**config.mk**
```make
export PLATFORM = ihp-sg13g2
export DESIGN_NAME = counter_sched_flat
export DESIGN_NICKNAME = d
export VERILOG_FILES = /design/src/rtl/counter_sched_if.sv /design/src/rtl/counter_sched.sv /design/src/flat_wrapper.sv
export SDC_FILE = /design/constraint.sdc
export NUM_CORES = 1
export LEC_CHECK = 0
export ABC_AREA = 1
export BUFFER_PORTS_ARGS = -buffer_cell sg13g2_buf_1
export CAP_MARGIN = 15
export CORE_MARGIN = 24
export CORE_UTILIZATION = 30
export CTS_BUF_LIST = sg13g2_buf_8
export DETAILED_ROUTE_END_ITERATION = 10
export RECOVER_POWER = 100
export SLEW_MARGIN = 25
export SYNTH_ARGS = -nofsm -noshare
export SYNTH_HDL_FRONTEND = slang
export SYNTH_SLANG_ARGS = --single-unit
```
**constraint.sdc**
```tcl
create_clock -name clk -period 1.4 [get_ports clk]
set_input_delay 0.14 -clock clk [delete_from_list [all_inputs] [get_ports clk]]
set_output_delay 0.14 -clock clk [all_outputs]
set_load 0.02 [all_outputs]
```
**src/rtl/counter_sched_if.sv**
```systemverilog
// Command handshake bundle for the dual-counter sequencer.
// The host drives the command fields; the sequencer returns cmd_ready.
interface counter_sched_if #(
    parameter int ARG_W = 16
);
    logic             cmd_valid;
    logic             cmd_ready;
    logic [1:0]       cmd_op;
    logic             cmd_sel;
    logic [ARG_W-1:0] cmd_arg;

    modport master (
        output cmd_valid, cmd_op, cmd_sel, cmd_arg,
        input  cmd_ready
    );

    modport slave (
        input  cmd_valid, cmd_op, cmd_sel, cmd_arg,
        output cmd_ready
    );
endinterface

```
**src/rtl/counter_sched.sv**
```systemverilog
// Command sequencer driving enable/load of an 8-bit and a 16-bit counter.
// Optional abort input enabled by defining COUNTER_SCHED_ABORT_EN.
module counter_sched #(
    parameter int WIDTH_A = 8,
    parameter int WIDTH_B = 16,
    parameter int ARG_W   = 16
) (
    input  logic               clk,
    input  logic               rst,
    counter_sched_if.slave     cmd,
    output logic               en_a,
    output logic               en_b,
    output logic               load_a,
    output logic               load_b,
    output logic [WIDTH_A-1:0] load_val_a,
    output logic [WIDTH_B-1:0] load_val_b,
    input  logic               ovf_a,
    input  logic               ovf_b,
`ifdef COUNTER_SCHED_ABORT_EN
    input  logic               abort,
`endif
    output logic               busy,
    output logic               done,
    output logic [1:0]         status
);
    typedef enum logic [2:0] {
        S_IDLE, S_LOAD, S_RUN, S_RUN_OVF, S_WAIT, S_DONE
    } state_t;

    localparam logic [1:0] ST_OK  = 2'd0;
    localparam logic [1:0] ST_OVF = 2'd1;
    localparam logic [1:0] ST_TMO = 2'd2;
    localparam logic [1:0] ST_ABT = 2'd3;

    state_t           state, state_n;
    logic             sel, sel_n;
    logic [ARG_W-1:0] rem, rem_n;
    logic [1:0]       status_n;
    logic             accept, arg_zero, ovf_sel, ovf_cmd;
    logic             abort_hit, en_sel, ld_sel;

    assign cmd.cmd_ready = (state == S_IDLE);
    assign accept   = cmd.cmd_valid && cmd.cmd_ready;
    assign arg_zero = (cmd.cmd_arg == '0);
    assign ovf_sel  = sel ? ovf_b : ovf_a;
    assign ovf_cmd  = cmd.cmd_sel ? ovf_b : ovf_a;

`ifdef COUNTER_SCHED_ABORT_EN
    assign abort_hit = abort && (state == S_RUN ||
                                 state == S_RUN_OVF ||
                                 state == S_WAIT);
`else
    assign abort_hit = 1'b0;
`endif

    always_ff @(posedge clk or posedge rst) begin
        if (rst) begin
            state  <= S_IDLE;
            sel    <= 1'b0;
            rem    <= '0;
            status <= ST_OK;
        end else begin
            state  <= state_n;
            sel    <= sel_n;
            rem    <= rem_n;
            status <= status_n;
        end
    end

    // Load values change on accept so they are stable throughout LOAD.
    always_ff @(posedge clk or posedge rst) begin
        if (rst) begin
            load_val_a <= '0;
            load_val_b <= '0;
        end else if (accept && cmd.cmd_op == 2'd0) begin
            if (cmd.cmd_sel) load_val_b <= cmd.cmd_arg[WIDTH_B-1:0];
            else             load_val_a <= cmd.cmd_arg[WIDTH_A-1:0];
        end
    end

    always_comb begin
        state_n  = state;
        sel_n    = sel;
        rem_n    = rem;
        status_n = status;
        en_sel   = 1'b0;
        ld_sel   = 1'b0;
        done     = 1'b0;
        busy     = (state != S_IDLE);
        unique case (state)
            S_IDLE: begin
                if (accept) begin
                    sel_n = cmd.cmd_sel;
                    rem_n = cmd.cmd_arg;
                    unique case (cmd.cmd_op)
                        2'd0: state_n = S_LOAD;
                        2'd1: begin
                            state_n = arg_zero ? S_DONE : S_RUN;
                            if (arg_zero) status_n = ST_OK;
                        end
                        2'd2: begin
                            state_n = arg_zero ? S_DONE : S_RUN_OVF;
                            if (arg_zero) status_n = ovf_cmd ? ST_OVF : ST_TMO;
                        end
                        default: begin
                            state_n = arg_zero ? S_DONE : S_WAIT;
                            if (arg_zero) status_n = ST_OK;
                        end
                    endcase
                end
            end
            S_LOAD: begin
                ld_sel   = 1'b1;
                state_n  = S_DONE;
                status_n = ST_OK;
            end
            S_RUN: begin
                en_sel = 1'b1;
                rem_n  = rem - 1'b1;
                if (rem == 1) begin
                    state_n  = S_DONE;
                    status_n = ST_OK;
                end
            end
            S_RUN_OVF: begin
                en_sel = !ovf_sel;
                rem_n  = rem - 1'b1;
                if (ovf_sel) begin
                    state_n  = S_DONE;
                    status_n = ST_OVF;
                end else if (rem == 1) begin
                    state_n  = S_DONE;
                    status_n = ST_TMO;
                end
            end
            S_WAIT: begin
                rem_n = rem - 1'b1;
                if (rem == 1) begin
                    state_n  = S_DONE;
                    status_n = ST_OK;
                end
            end
            S_DONE: begin
                done    = 1'b1;
                state_n = S_IDLE;
            end
            default: state_n = S_IDLE;
        endcase
        if (abort_hit) begin
            en_sel   = 1'b0;
            state_n  = S_DONE;
            status_n = ST_ABT;
        end
    end

    assign en_a   = en_sel && !sel;
    assign en_b   = en_sel && sel;
    assign load_a = ld_sel && !sel;
    assign load_b = ld_sel && sel;
endmodule

```
**src/flat_wrapper.sv**
```systemverilog
// flat-port wrapper written by rule: the top's interface ports become plain ports
module counter_sched_flat 
#(
    parameter int WIDTH_A = 8,
    parameter int WIDTH_B = 16,
    parameter int ARG_W   = 16
)
  (clk, rst, en_a, en_b, load_a, load_b, load_val_a, load_val_b, ovf_a, ovf_b, busy, done, status, cmd_cmd_valid, cmd_cmd_op, cmd_cmd_sel, cmd_cmd_arg, cmd_cmd_ready);
  counter_sched_if #(.ARG_W(ARG_W)) cmd_i ();
  input  logic clk;
  input  logic rst;
  output logic en_a;
  output logic en_b;
  output logic load_a;
  output logic load_b;
  output logic [WIDTH_A-1:0] load_val_a;
  output logic [WIDTH_B-1:0] load_val_b;
  input  logic ovf_a;
  input  logic ovf_b;
  output logic busy;
  output logic done;
  output logic [1:0] status;
  input wire logic [$bits(cmd_i.cmd_valid)-1:0] cmd_cmd_valid;
  input wire logic [$bits(cmd_i.cmd_op)-1:0] cmd_cmd_op;
  input wire logic [$bits(cmd_i.cmd_sel)-1:0] cmd_cmd_sel;
  input wire logic [$bits(cmd_i.cmd_arg)-1:0] cmd_cmd_arg;
  output wire logic [$bits(cmd_i.cmd_ready)-1:0] cmd_cmd_ready;
  assign cmd_i.cmd_valid = cmd_cmd_valid;
  assign cmd_i.cmd_op = cmd_cmd_op;
  assign cmd_i.cmd_sel = cmd_cmd_sel;
  assign cmd_i.cmd_arg = cmd_cmd_arg;
  assign cmd_cmd_ready = cmd_i.cmd_ready;
  counter_sched #(.WIDTH_A(WIDTH_A), .WIDTH_B(WIDTH_B), .ARG_W(ARG_W)) u_core (.clk(clk), .rst(rst), .cmd(cmd_i), .en_a(en_a), .en_b(en_b), .load_a(load_a), .load_b(load_b), .load_val_a(load_val_a), .load_val_b(load_val_b), .ovf_a(ovf_a), .ovf_b(ovf_b), .busy(busy), .done(done), .status(status));
endmodule
```
**ihp-sg13g2_excerpts/config.mk**
```make
# From ihp-sg13g2/config.mk (excerpt)
# The design's config.mk overrides what is set with ?=.
export DONT_USE_CELLS += \
sg13g2_lgcp_1 \
sg13g2_sighold \
sg13g2_slgcp_1 \
sg13g2_dfrbp_2
export IO_PLACER_V ?= Metal2
export IO_PLACER_H ?= Metal3
export MIN_ROUTING_LAYER    ?= Metal2
export MAX_ROUTING_LAYER    ?= Metal5
```
**ihp-sg13g2_excerpts/tech.lef**
```lef
# From ihp-sg13g2/lef/sg13g2_tech.lef (excerpt)
LAYER Metal1
  TYPE ROUTING ;
  DIRECTION HORIZONTAL ;
  PITCH 0.42 ;
  WIDTH 0.16 ;
END Metal1
LAYER Metal2
  TYPE ROUTING ;
  DIRECTION VERTICAL ;
  PITCH 0.48 ;
  WIDTH 0.20 ;
END Metal2
LAYER Metal3
  TYPE ROUTING ;
  DIRECTION HORIZONTAL ;
  PITCH 0.42 ;
  WIDTH 0.20 ;
END Metal3
LAYER Metal4
  TYPE ROUTING ;
  DIRECTION VERTICAL ;
  PITCH 0.48 ;
  WIDTH 0.20 ;
END Metal4
LAYER Metal5
  TYPE ROUTING ;
  DIRECTION HORIZONTAL ;
  PITCH 0.42 ;
  WIDTH 0.20 ;
END Metal5
# From ihp-sg13g2/lef/sg13g2_stdcell.lef (excerpt)
SITE CoreSite
  CLASS CORE ;
  SIZE 0.48 BY 3.78 ;
END CoreSite
```
**ihp-sg13g2_excerpts/setRC.tcl**
```tcl
# From ihp-sg13g2/setRC.tcl (excerpt)
# kohm/um and pF/um, for estimates until the routed wires are extracted.
set_layer_rc -layer Metal2 -resistance 2.53519E-03 -capacitance 1.69121E-04
set_layer_rc -layer Metal3 -resistance 1.54329E-03 -capacitance 1.82832E-04
set_layer_rc -layer Metal4 -resistance 6.31424E-04 -capacitance 1.66454E-04
set_layer_rc -layer Metal5 -resistance 6.84051E-04 -capacitance 8.57431E-05
set_wire_rc -signal -resistance 2.07259E-03 -capacitance 1.73072E-04
set_wire_rc -clock -resistance 2.48603E-03 -capacitance 1.44812E-04
```
**ihp-sg13g2_excerpts/cells.lib**
```liberty
/* Excerpt of the cell library that the flow read, with its values unchanged. Cells: for some kinds
   of gate, the type with the most instances after synthesis of the first run. Some cells of the
   worst setup path after synthesis of the first run are included. Some of that path's arcs have
   their delay table, with only the index points near the path's slews and loads. Of an arc's
   conditions, only those that set its delay on the path are kept. Other cells, attributes and
   tables are omitted. */
/* ihp-sg13g2/lib/sg13g2_stdcell_typ_1p20V_25C.lib */
library (sg13g2_stdcell_typ_1p20V_25C) {
  delay_model : table_lookup;
  capacitive_load_unit (1,pf);
  leakage_power_unit : "1pW";
  time_unit : "1ns";
  voltage_unit : "1V";
  nom_temperature : 25;
  nom_voltage : 1.2;
  operating_conditions (sg13g2_stdcell_typ_1p20V_25C) {
    process : 1;
    temperature : 25;
    voltage : 1.2;
  }
  lu_table_template (TIMING_DELAY_7x7ds1) {
    variable_1 : input_net_transition;
    variable_2 : total_output_net_capacitance;
  }
  cell (sg13g2_a21oi_1) {
    area : 9.072;
    pin (Y) {
      direction : "output";
      function : "!((A1*A2)+B1)";
      timing () {
        related_pin : "B1";
        timing_sense : negative_unate;
        timing_type : combinational;
        when : "(A1 * !A2)";
        cell_fall (TIMING_DELAY_7x7ds1) {
          index_1 ("0.174, 0.3294");
          index_2 ("0.001, 0.0234");
          values ( \
            "0.0556424, 0.155019", \
            "0.0705636, 0.206756" \
          );
        }
      }
    }
    pin (A1) {
      direction : "input";
      capacitance : 0.00301392;
    }
    pin (A2) {
      direction : "input";
      capacitance : 0.00304949;
    }
    pin (B1) {
      direction : "input";
      capacitance : 0.00287829;
    }
  }
  cell (sg13g2_dfrbpq_1) {
    area : 48.9888;
    cell_leakage_power : 510.516;
    pin (Q) {
      direction : "output";
      function : "IQ";
    }
    pin (CLK) {
      direction : "input";
      capacitance : 0.00276968;
    }
    pin (D) {
      direction : "input";
      capacitance : 0.00141962;
    }
    pin (RESET_B) {
      direction : "input";
      capacitance : 0.00508666;
    }
    ff (IQ,IQN) {
      clear : "RESET_B'";
      clocked_on : "CLK";
      next_state : "D";
    }
  }
  cell (sg13g2_inv_1) {
    area : 5.4432;
    cell_leakage_power : 63.0032;
    pin (Y) {
      direction : "output";
      function : "!(A)";
      timing () {
        related_pin : "A";
        timing_sense : negative_unate;
        timing_type : combinational;
        cell_fall (TIMING_DELAY_7x7ds1) {
          index_1 ("0.0186, 0.0966, 0.174, 0.3294");
          index_2 ("0.001, 0.0234");
          values ( \
            "0.0198838, 0.0721482", \
            "0.0396842, 0.11785", \
            "0.0504068, 0.151895", \
            "0.0639681, 0.20284" \
          );
        }
      }
    }
    pin (A) {
      direction : "input";
      capacitance : 0.00286745;
    }
  }
  cell (sg13g2_nand2_1) {
    area : 7.2576;
    cell_leakage_power : 81.2456;
    pin (Y) {
      direction : "output";
      function : "!(A*B)";
    }
    pin (A) {
      direction : "input";
      capacitance : 0.00288593;
    }
    pin (B) {
      direction : "input";
      capacitance : 0.00297812;
    }
  }
  cell (sg13g2_nand2_2) {
    area : 10.8864;
    pin (Y) {
      direction : "output";
      function : "!(A*B)";
      timing () {
        related_pin : "A";
        timing_sense : negative_unate;
        timing_type : combinational;
        cell_fall (TIMING_DELAY_7x7ds1) {
          index_1 ("0.0186, 0.0966, 0.174");
          index_2 ("0.001, 0.0468, 0.078");
          values ( \
            "0.027759, 0.128487, 0.194985", \
            "0.0486642, 0.169885, 0.237191", \
            "0.0604594, 0.205843, 0.277278" \
          );
        }
      }
    }
    pin (A) {
      direction : "input";
      capacitance : 0.00559162;
    }
    pin (B) {
      direction : "input";
      capacitance : 0.00571313;
    }
  }
  cell (sg13g2_nor2_1) {
    area : 7.2576;
    cell_leakage_power : 82.9235;
    pin (Y) {
      direction : "output";
      function : "!(A+B)";
    }
    pin (A) {
      direction : "input";
      capacitance : 0.00304068;
    }
    pin (B) {
      direction : "input";
      capacitance : 0.00291906;
    }
  }
  cell (sg13g2_o21ai_1) {
    area : 9.072;
    cell_leakage_power : 126.64;
    pin (Y) {
      direction : "output";
      function : "!((A1+A2)*B1)";
      timing () {
        related_pin : "B1";
        timing_sense : negative_unate;
        timing_type : combinational;
        when : "(!A1 * A2)";
        cell_rise (TIMING_DELAY_7x7ds1) {
          index_1 ("0.0186, 0.0966");
          index_2 ("0.001, 0.0234");
          values ( \
            "0.0262113, 0.103863", \
            "0.049992, 0.147256" \
          );
        }
      }
    }
    pin (A1) {
      direction : "input";
      capacitance : 0.00337155;
    }
    pin (A2) {
      direction : "input";
      capacitance : 0.0033406;
    }
    pin (B1) {
      direction : "input";
      capacitance : 0.00320963;
    }
  }
}
```
-- After elaboration in Yosys (flattened, before gate mapping)
Cells that the tools add are included.
- $add $sub $neg: 1
- equality and inequality tests: 13
- multiplexer cells: 24
- bitwise logic cells: 1
- reduce and logical (&&, ||, !) cells: 21
- operators by type and width (kind ; number):
    $pmux 16 s2 ; 1
    $eq 16x1->1 const B ; 1
    $logic_not 16->1 ; 1
    $mux 16 ; 1
    $sub 16x1->16 const B ; 1
    $mux 3 ; 5
    $mux 2 ; 7
    $pmux 3 s4 ; 1
    $pmux 3 s3 ; 1
    $pmux 2 s4 ; 1
    $reduce_and 2->1 ; 4
    $eq 3x2->1 const B ; 2
    $eq 3x3->1 const B ; 2
    $logic_and 1x1->1 ; 6
    $ne 2x2->1 const B ; 3
    $reduce_and 6->1 ; 1
    $mux 1 ; 5
    $pmux 2 s2 ; 1
    $reduce_bool 4->1 ; 1
    $eq 3x1->1 const B ; 1
    $logic_not 3->1 ; 1
    $ne 3x1->1 const B ; 1
    $reduce_bool 3->1 ; 1
    $reduce_or 3->1 ; 1
    9 further kinds ; 10
- register bits: 46
- input bits: 24

-- Logic depth before layout (Yosys ltp)
Gate-level depths: netlist of the first run.
- depth after elaboration: 6
- gate-level depth with buffers: 9
- depth with buffers taken out: 9

-- Worst setup path before layout of the first run
Ideal clock, no wire load.
- path type: register -> register
- start point: reg u_core.state[0]
- end point: reg u_core.rem[5]
- setup time: 0.123 ns
- data arrival time: 0.874 ns
- path slack: 0.403 ns
- cell stages (with the launch flop): 9
- buffers on the path: 0
- clock period less this slack: 0.997 ns
- cell sequence: dfrbpq_1 -> nor2_2 -> nand2_2 -> nor2_2 -> inv_1 -> o21ai_1 -> a21oi_1 -> o21ai_1 -> o21ai_1
- longest elaborated chain between the ends: 4
- elaborated cells between the ends (all ways): 10
- those cells by class: eq/ne (4); mux (1); reduce/logical (5)
- ends and longest elaborated chain (item ; line ; RTL):
    start: declaration ; counter_sched.sv:35 ; state_t state, state_n;
    start signal: assignment ; counter_sched.sv:63 ; state <= state_n;
    $eq 3x2->1 (tied with other cells) ; counter_sched.sv:90 ; unique case (state)
    $reduce_or 3->1 (no source line) or $logic_and 1x1->1 (tied branches) ; -- ;
    $reduce_bool 2->1 (no source line) or $ne 2x2->1 (tied branches) ; -- ;
    $reduce_and 2->1 (no source line) ; -- ;
    end signal: assignment ; counter_sched.sv:65 ; rem <= rem_n;
    end: declaration ; counter_sched.sv:37 ; logic [ARG_W-1:0] rem, rem_n;
Several ways; a longest one is shown, not always the timed one.
A chain may end at the register's enable or synchronous reset.

-- Worst setup path after layout of the first run
- start point: reg u_core.state[0]
- end point: out busy
- longest elaborated chain between the ends: 1
- ends and longest elaborated chain (item ; line ; RTL):
    $reduce_bool 3->1 ; counter_sched.sv:89 ; busy = (state != S_IDLE);
    end: declaration ; flat_wrapper.sv:20 ; output logic busy;
Every way passes these cells.

-- Use of the excerpt's cells after synthesis of the first run
- cells by type (library cell ; number ; area of all instances (um2)):
    nand2_1 ; 78 ; 566.1
    dfrbpq_1 ; 46 ; 2253.5
    o21ai_1 ; 42 ; 381.0
    nor2_1 ; 37 ; 268.5
    inv_1 ; 36 ; 196.0
    a21oi_1 ; 18 ; 163.3
    nand2_2 ; 1 ; 10.9
    types not in the excerpt (17) ; 50 ; 518.8
    all cells ; 308 ; 4358.1

-- Slew, load and delay along the worst setup path after synthesis of the first run
Ideal clock, no wire load.
- path type: register -> register
- clock arrival at the launching flip-flop: 0.0000 ns
- arc by arc (library cell ; timing arc ; edge in and out ; slew at the input (ns) ; fanout ; load (pF) ; arc delay (ns) ; output arrival (ns)):
    dfrbpq_1 ; CLK to Q ; rise to fall ; 0.0000 ; 6 ; 0.0198 ; 0.1912 ; 0.1912
    nor2_2 ; B to Y ; fall to rise ; 0.0683 ; 4 ; 0.0150 ; 0.0921 ; 0.2834
    nand2_2 ; A to Y ; rise to fall ; 0.0857 ; 9 ; 0.0326 ; 0.1272 ; 0.4106
    nor2_2 ; B to Y ; fall to rise ; 0.1130 ; 5 ; 0.0176 ; 0.1172 ; 0.5278
    inv_1 ; A to Y ; rise to fall ; 0.1023 ; 1 ; 0.0031 ; 0.0480 ; 0.5758
    o21ai_1 ; B1 to Y ; fall to rise ; 0.0320 ; 7 ; 0.0213 ; 0.1036 ; 0.6794
    a21oi_1 ; B1 to Y ; rise to fall ; 0.2420 ; 2 ; 0.0063 ; 0.0894 ; 0.7688
    o21ai_1 ; B1 to Y ; fall to rise ; 0.0784 ; 1 ; 0.0033 ; 0.0540 ; 0.8227
    o21ai_1 ; B1 to Y ; rise to fall ; 0.0894 ; 1 ; 0.0014 ; 0.0516 ; 0.8743
- data arrival time: 0.8743 ns
- data required time: 1.2768 ns
- path slack: 0.4026 ns

==> run metrics, run 1 <==
status complete, no violations; crit path kind flop to primary output; Peak VDD IR 22.1 mV; P&R area growth vs syn 17.4%; Reg2Reg Capture Point u_core.rem[9]; die width 169 µm; diode count 0; H-Tree Depth 3; wl on Metal2 5370 µm; fin. max-slew vios 0; Metal3 wire len 3750 µm; Syn Std Cell Area 4360 µm²; Root Driver buf_8; area leader, netlist dfrbpq_1; initial antenna violation count 0; dpl cells 382; Finish-stage setup viols 0; final period utilization 91.3%; effective utilization at floorplan 30.9%; Synth area leaders dfrbpq_1 52%, nand2_1 13%, o21ai_1 8.7%, nor2_1 6.2%, inv_1 4.5%; Final #Nets 417; max-cap viol count 0; Tap Count 0; Die ar. 28400 µm²; post-route ant nets 0; Hold Path Class input pin to flop; Hold Path Depth 3; largest fanout on the critical path 6; ys flop type dfrbpq_1; leakage power 579 nW; via/cell ratio 5.68; HP Start cmd_cmd_arg[9]; Hold Path End u_core.load_val_b[9]; Layout Cells excl Fill 393; Die H 169 µm; Post-Route Setup TNS 0 ns; Slew @ Worst Pin 0.413 ns; via count 2233; grt ovf 0; final hold viol count 0; Crit. End Element primary output; initial drt markers 120; Seq/Total Area, Yosys 51.7%; cell row count 31; TritonCTS clock tree done; final WL 9340 µm; layout cell share with drive strength beyond 1 4.83%; WHS 0.174 ns; Required @ worst endpoint 1.26 ns; GP Congestion 0.506; Slew HR 83.5%; CTS buffer count 9; R2R cell count 9; R2R Setup Slk 0.14 ns; number of max-fanout violations in the final report 0; Synth top area share 51.7%; core region area 14100 µm²; fin area 5120 µm²; Max Fclk 0.782 GHz; GRT Total Usage 4.59%; wire length on Metal4 218 µm; CP Data Arrival Time 1.14 ns; Yosys reg bits 46; Clock Sinks 46; Port Buf Inserts 56; Clock Path Buffers 2; Post-DP Area 4920 µm²; Pwr Total 0.00558 W; largest net degree at the start of global routing 9; DP HPWL 7630 µm; CTS clk-pin slew, worst paths 0.03 ns; fin crit period 1.28 ns; synthesized net count 332; WL per Instance 23.8 µm; vias in the first global route 2226; global-route wire length before repair 14600 µm; R2R Path Start u_core.state[0]; Ys Warns 1; PwrDens 1090 nW/µm²; # IOs 57; Setup Skew 0.00320 ns; Post-Syn Instances 308; CP peak stage delay 0.23 ns; first-pass detailed-route iteration total 4; Worst setup SP type flop; synthesized area per cell 14.1 µm²; Clock Latency Late Sink 0.17 ns; slowest CP cell dfrbpq_1; Cell variety after synth 24; drt drc 0; RSZ-0062 raised after global routing no; CP Cell Sequence nor2_2 > nand2_2 > buf_2 > buf_1 > buf_1 > buf_2
## cells by family (layout without fill, tap and decap cells)
logic type	after synthesis	count (layout)	synth area share [%]
xor gates and xnor gates	1	1	0.333
DFF	46	46	51.7
AOI/OAI and AO/OA	66	66	14.2
muxes	2	2	0.833
buffers and inverters	45	130	6.12
and+or+nand+nor	148	148	26.9
## cell type report
class | count | area (µm²)
Clock buffer | 9 | 212
Clock inverter | 2 | 10.9
Fill cell | 937 | 9000
Inverter | 37 | 201
Multi-Input combinational cell | 217 | 1840
Sequential cell | 46 | 2250
Timing Repair Buffer | 82 | 599
## timing repair
action	4_1_cts	5_1_grt
hold buffers	0	0
setup buffers	0	0
hold endpoints to repair	0	0
setup endpoints to repair	0	8
resized for setup	0	3
## worst max-delay path by stage
stage / from / endpoint / slack [ns]
3_5_place_dp: u_core.state[0] / u_core.load_val_b[10] / 0.15
3_3_place_gp: u_core.state[0] / u_core.load_val_b[8] / 0.23
5_1_grt: u_core.state[0] / u_core.rem[13] / 0.009
2_1_floorplan: rst / u_core.load_val_a[0] / 0.25
4_1_cts: u_core.state[0] / busy / 0.06
6_report: u_core.state[0] / busy / 0.12
## registers in the layout, indices dropped and copies added, names as in the netlist
signal             count
u_core.status          2
u_core.load_val_a      8
u_core.load_val_b     16
u_core.rem            16
u_core.state           3
u_core.sel             1
## power breakdown
part / switching (W) / internal (W)
registers: 0.000221 / 0.00265
clock network: 0.000326 / 0.000476
logic: 0.00126 / 0.000652
## stage by stage
| step | setup slack (ns) | util, % |
|---|---|---|
| 2_1_floorplan | 0.249 | - |
| 3_3_place_gp | 0.230 | 34.8 |
| 3_5_place_dp | 0.149 | 34.8 |
| 4_1_cts | 0.0577 | 36.4 |
| 5_1_grt | 0.00875 | 36.3 |
| 6_report | 0.121 | 36.3 |
## critical path, delay by kind of cell (launching register included)
family                 cells  cell delay, ns
buffers and inverters      4            0.49
DFF                        1            0.23
and+or+nand+nor            2            0.25
## Yosys cell counts, types with 2 or more instances
| library cell | n |
|---|---|
| a21o_1 | 2 |
| dfrbpq_1 | 46 |
| buf_2 | 3 |
| mux2_1 | 2 |
| nand3b_1 | 4 |
| a21oi_1 | 18 |
| nand3_1 | 15 |
| nand2b_1 | 2 |
| nor3_1 | 3 |
| nor2b_1 | 2 |
| o21ai_1 | 42 |
| nor2_2 | 3 |
| a22oi_1 | 3 |
| nand2_1 | 78 |
| nor2_1 | 37 |
| buf_1 | 5 |
| inv_1 | 36 |
## placed cells by master, fill, tap and decap left out
cell type,Yosys,layout
buf_1,5,80
nand2_1,78,77
dfrbpq_1,46,46
o21ai_1,42,42
inv_1,36,39
nor2_1,37,37
a21oi_1,18,18
nand3_1,15,15
buf_8,0,9
nand3b_1,4,4
nor2_2,3,3
a22oi_1,3,3
nor3_1,3,3
nand2_2,1,2
nand2b_1,2,2
a21o_1,2,2
nor2b_1,2,2
mux2_1,2,2
buf_2,3,2
a21oi_2,1,1
nor3_2,1,1
nand2b_2,1,1
nand4_1,1,1
xor2_1,1,1
## per-layer routing
layer | part of all wire [%] | vias up | track usage [%]
Metal2 | 58 | 998 | 12.5
Metal1 | - | 1200 | -
Metal4 | 2.3 | 0 | 0.0633
Metal5 | 0 | - | 0
Metal3 | 40 | 35 | 6.48
(Power assumes the default switching activity.)
==> run 2, diff against run 1 <==
Settings changed: BUFFER_PORTS_ARGS -buffer_cell sg13g2_buf_1 to default, CAP_MARGIN 15 to default, DONT_BUFFER_PORTS from default to 1, REMOVE_ABC_BUFFERS from default to 1.
==> run metrics, run 2 (synthesis gave the netlist of run 1 again) <==
Peak VDD IR 15.4 mV (-30%); GP Congestion 0.508 (+0.28%); leakage power 604 nW (+4.2%); first-pass detailed-route iteration total 4 (unchanged); GRT Metal3 Usage 7.22% (+0.75 points); Max Fclk 0.832 GHz (+6.3%); Final #Nets 358 (-14%); crit path kind flop to flop; CP Cell Sequence inv_1 > nand2_1 > inv_1 > o21ai_1 > a21oi_1 > o21ai_1 > o21ai_1; DP HPWL 7510 µm (-1.6%); CTS buffer count 9 (unchanged); HP Start cmd_cmd_op[0]; final period utilization 85.9% (-5.5 points); biggest regs u_core.load_val_b (16), u_core.rem (16), u_core.load_val_a (8); R2R cell count 7 (-2); Post-Route Setup TNS 0 ns (unchanged); commonest non-fill, non-tap cell in the layout nand2_1; CTS clk-pin slew, worst paths 0.03 ns (about the same); Clock Latency Late Sink 0.18 ns (about the same); via count 2007 (-10%); R2R Path Start u_core.state[2]; GRT Total Usage 4.51% (-0.076 points); Die ar. 28400 µm² (unchanged); initial antenna violation count 0 (unchanged); Clock Sinks 46 (unchanged); grt ovf 0 (unchanged); Clock Path Buffers 2 (unchanged); slowest CP cell o21ai_1; Hold Path Depth 1 (-2); Setup Skew 0.00453 ns (+0.00132 ns); Hold Path Class input pin to flop; Crit. End Element flop; Metal4 GRT Util 0.158% (+0.095 points); largest net degree at the start of global routing 9 (unchanged); Hold Path End u_core.state[0]; cell row count 31 (unchanged); Required @ worst endpoint 1.45 ns (+0.19 ns); final hold viol count 0 (unchanged); Worst setup SP type flop; die width 169 µm (unchanged); final WL 9150 µm (-2.1%); post-route ant nets 0 (unchanged); max-cap viol count 0 (unchanged); Reg2Reg Capture Point u_core.rem[5]; dpl cells 323 (-15%); Slew HR 82.6% (-0.97 points); WL per Instance 27.4 µm (+15%); TritonCTS clock tree done; Die H 169 µm (unchanged); fin. max-slew vios 0 (unchanged); Critical Path Most Common Cell o21ai_1; Layout Cells excl Fill 334 (-15%); fin crit period 1.20 ns (-0.0763 ns); diode count 0 (unchanged); PwrDens 1150 nW/µm² (+5.7%); busiest grt layer Metal2; number of max-fanout violations in the final report 0 (unchanged); total of fill cells in the finished design 944 (+0.75%); # IOs 57 (unchanged); Finish-stage setup viols 0 (unchanged); vias in the first global route 2039 (-8.4%); R2R Setup Slk 0.20 ns (+0.06 ns); core region area 14100 µm² (unchanged); Top Family by Delay on Critical Path compound AO/OA/AOI/OAI gates; drt drc 0 (unchanged); Post-CTS Resized 0 (unchanged); RSZ-0062 raised after global routing no; global-route wire length before repair 14100 µm (-3.1%); grt Metal2 use 11.1% (-1.4 points); initial drt markers 73 (-39%); CP peak stage delay 0.37 ns (+0.14 ns); status complete, no violations; Port Buf Inserts 0 (-100%); largest fanout on the critical path 7 (+1); P&R area growth vs syn 7.74%; Tap Count 0 (unchanged); via/cell ratio 6.01 (+5.8%); layout cell share with drive strength beyond 1 5.09% (+0.26 points); effective utilization at floorplan 30.9% (unchanged); Slew @ Worst Pin 0.438 ns (+0.0244 ns); Root Driver buf_8; CP Data Arrival Time 1.26 ns (+0.12 ns); setup bufs post-CTS 0 (unchanged); H-Tree Depth 3 (unchanged); # hold bufs at CTS 0 (unchanged); CP Buf/Inv Count 2 (-2); commonest cells after routing, fill and taps aside 78 x nand2_1, 46 x dfrbpq_1, 42 x o21ai_1
## run 2: per-layer routing
metal	part of all wire, %	routed length (µm)
Metal5	0	0
Metal4	2.8	258
Metal3	45	4070
Metal2	53	4820
## run 2: through the flow
stage | util (%) | hold slack (ns) | setup slack, ns | cell area (µm²) | power [W]
4_1_cts | 33.3 | 0.0446 | 0.158 | 4700 | 0.00548
3_3_place_gp | 31.7 | 0.240 | 0.210 | 4480 | 0.00462
5_1_grt | 33.3 | 0.0440 | 0.0491 | 4700 | 0.00579
6_report | 33.3 | 0.0485 | 0.198 | 4700 | 0.00541
3_5_place_dp | 31.7 | 0.225 | 0.164 | 4480 | 0.00465
2_1_floorplan | - | 0.211 | -0.138 | 4290 | 0.00412
## run 2: how the worst max path moves through the flow
stage	from	endpoint	slack, ns	cells after the start
final	u_core.state[2]	u_core.rem[5]	0.20	7
after global routing	u_core.state[0]	u_core.load_val_b[5]	0.05	6
after CTS	u_core.state[0]	u_core.load_val_b[12]	0.16	6
after detailed placement	u_core.state[0]	u_core.load_val_b[12]	0.16	6
after global placement	u_core.state[0]	u_core.load_val_b[15]	0.21	6
after floorplan	u_core.state[0]	u_core.load_val_b[12]	-0.14	5
## run 2: cell type report
class | instances | area [µm²] | share of cell area, %
flip-flops and latches | 46 | 2250 | 48.0
multi-input cells | 217 | 1830 | 39.0
clock buffers | 9 | 212 | 4.52
inverters | 37 | 203 | 4.33
repair buffers | 23 | 183 | 3.90
clock inverters | 2 | 10.9 | 0.232
## run 2: report_power, final
group	internal [W]	switching, W
Sequential	0.00265	0.000468
Clock	0.000477	0.000343
Combinational	0.000541	0.000929
==> run 3, diff against run 2 <==
Settings changed: ABC_AREA 1 to default.
==> run metrics, run 3 <==
post-synthesis xor/xnor area fraction 0.320% (-0.013 points); final core utilization 33.6% (+0.37 points); Clock Path Buffers 2 (unchanged); Ys Warns 1 (unchanged); multiplexer share of the synthesized area 10.8% (+10 points); drt drc 0 (unchanged); simple-gate share of the synthesized area 19.1% (-7.7 points); WL per Instance 33.6 µm (+23%); Slew @ Worst Pin 0.334 ns (-0.104 ns); CTS buffer count 9 (unchanged); Compound-Gate Fraction of Synth Area 14.7% (+0.52 points); initial antenna violation count 0 (unchanged); Cell variety after synth 30 (+25%); Slew HR 86.7% (+4.1 points); combinational family with the most area after synthesis simple AND/OR/NAND/NOR gates; CP Buf/Inv Count 4 (+2); layout cell share with drive strength beyond 1 5.80% (+0.71 points); diode count 0 (unchanged); DP Worst Slack 0.117 ns (-0.0473 ns); Required @ worst endpoint 1.26 ns (-0.19 ns); Post-Route Setup TNS 0 ns (unchanged); largest net degree at the start of global routing 9 (unchanged); final hold viol count 0 (unchanged); effective utilization at floorplan 31.5% (+0.64 points); Top Family by Delay on Critical Path buffers and inverters; Peak VDD IR 8.05 mV (-48%); Post-Syn Instances 262 (-15%); Finish-stage setup viols 0 (unchanged); synthesized area per cell 17.3 µm² (+22%); Critical Path Most Common Cell buf_1; Yosys reg bits 46 (unchanged); Post-synth top cells 46 x dfrbpq_1, 34 x o21ai_1, 27 x mux2_1; Setup Skew 0.00281 ns (-0.00172 ns); core region area 14400 µm² (+2.0%); final period utilization 90.7% (+4.8 points); Pwr Total 0.00547 W (+1.1%); global-route wire length before repair 15200 µm (+7.5%); Clock Sinks 46 (unchanged); Max Fclk 0.787 GHz (-5.3%); PwrDens 1130 nW/µm² (-2.0%); Port Buf Inserts 0 (unchanged); via/cell ratio 7.06 (+18%); # IOs 57 (unchanged); Hold Path Class input pin to flop; GRT Total Usage 4.71% (+0.19 points); Metal3 wire len 5070 µm (+25%); wire length on Metal4 180 µm (-30%); via count 2070 (+3.1%); register area 2250 µm² (unchanged); fin. max-slew vios 0 (unchanged); slowest CP cell dfrbpq_1; CP Data Arrival Time 1.13 ns (-0.13 ns); Clock Latency Late Sink 0.18 ns (about the same); initial drt markers 156 (+110%); P&R area growth vs syn 6.72%; number of max-fanout violations in the final report 0 (unchanged); CP peak stage delay 0.22 ns (-0.15 ns); Die H 171 µm (+1.5%); grt ovf 0 (unchanged); fin crit period 1.27 ns (+0.0678 ns); Synth area leaders dfrbpq_1 50%, mux2_1 11%, o21ai_1 6.8%, a21oi_1 5.2%, nand2_1 3.2%; area leader, netlist dfrbpq_1; die width 171 µm (+1.5%); first-pass detailed-route iteration total 4 (unchanged); cell row count 31 (unchanged); biggest regs u_core.load_val_b (16), u_core.rem (16), u_core.load_val_a (8); WHS 0.0914 ns (+0.0429 ns); smallest setup slack after layout 0.130 ns (-0.0678 ns); Tap Count 0 (unchanged); Seq/Total Area, Yosys 49.7% (-2.0 points); Root Driver buf_8; commonest non-fill, non-tap cell in the layout dfrbpq_1; top-count cell post-synth dfrbpq_1; CP Cell Sequence nor3_2 > inv_1 > buf_2 > buf_1 > buf_1; CTS clk-pin slew, worst paths 0.03 ns (about the same); commonest cells after routing, fill and taps aside 46 x dfrbpq_1, 34 x o21ai_1, 33 x buf_1; final WL 9830 µm (+7.5%); H-Tree Depth 3 (unchanged); area of the multi-input gates 2040 µm² (+11%); post-route ant nets 0 (unchanged); leakage power 618 nW (+2.4%); status complete, no violations; Worst setup SP type flop; # hold bufs at CTS 0 (unchanged); Die ar. 29200 µm² (+2.9%); TritonCTS clock tree done; vias in the first global route 2166 (+6.2%); DP HPWL 7870 µm (+4.8%); crit path kind flop to primary output; total of fill cells in the finished design 942 (-0.21%); ys flop type dfrbpq_1; Crit. End Element primary output; wl on Metal2 4580 µm (-4.8%); GP Congestion 0.511 (+0.73%); Final #Nets 317 (-11%); largest fanout on the critical path 8 (+1); max-cap viol count 0 (unchanged); Synth top area share 49.7% (-2.0 points); RSZ-0062 raised after global routing no; Syn Std Cell Area 4540 µm² (+4.1%)
run 3: report_power, final:
group          internal [W]  switching [W]
clock network      0.000476       0.000334
logic              0.000623       0.000816
registers           0.00266       0.000561
run 3: what timing repair did:
action / 4_1_cts / 5_1_grt
setup buffers: 0 / 2
endpoints found under the setup margin: 0 / 1
resized for setup: 0 / 1
run 3: stage by stage:
step	cell area, µm²	instances
finish	4840	293
global route	4840	293
CTS	4840	291
detailed placement	4610	280
global placement	4610	280
floorplan	4360	247
run 3: cells by family after synthesis:
family / after synthesis
and+or+nand+nor: 90
AOI/OAI and AO/OA: 70
xor gates and xnor gates: 1
DFF: 46
buffers and inverters: 28
muxes: 27
run 3: worst paths after layout:
kind | startpoint | endpoint | slack [ns] | cells after the start
hold reg to reg | u_core.rem[5] | u_core.rem[5] | 0.32 | 2
max in group asynchronous | rst | u_core.load_val_b[1] | 0.65 | 3
min in group asynchronous | rst | u_core.rem[12] | 0.23 | 1
setup reg to reg | u_core.rem[9] | u_core.status[0] | 0.14 | 5
hold / removal | cmd_cmd_arg[4] | u_core.load_val_b[4] | 0.09 | 1
setup / recovery | u_core.state[0] | busy | 0.13 | 5
run 3: cell type report:
cell class	count	share of cell area, %
inverter	13	1.46
multi-input combinational	188	42.1
sequential	46	46.5
clock buffer	9	4.38
timing repair buffer	35	5.32
clock inverter	2	0.225
run 3: worst reg2reg max path: stages, from the launching register on:
cell	delay, ns
dfrbpq_1	0.22
nor3_2	0.15
nand2_1	0.16
or3_1	0.20
a221oi_1	0.22
mux2_1	0.21
run 3: per-layer routing:
| metal | vias up | track usage (%) | share of wire (%) |
|---|---|---|---|
| Metal3 | 46 | 8.58 | 52 |
| Metal2 | 979 | 10.4 | 47 |
| Metal5 | - | 0 | 0 |
| Metal4 | 0 | 0 | 1.8 |
| Metal1 | 1045 | - | - |
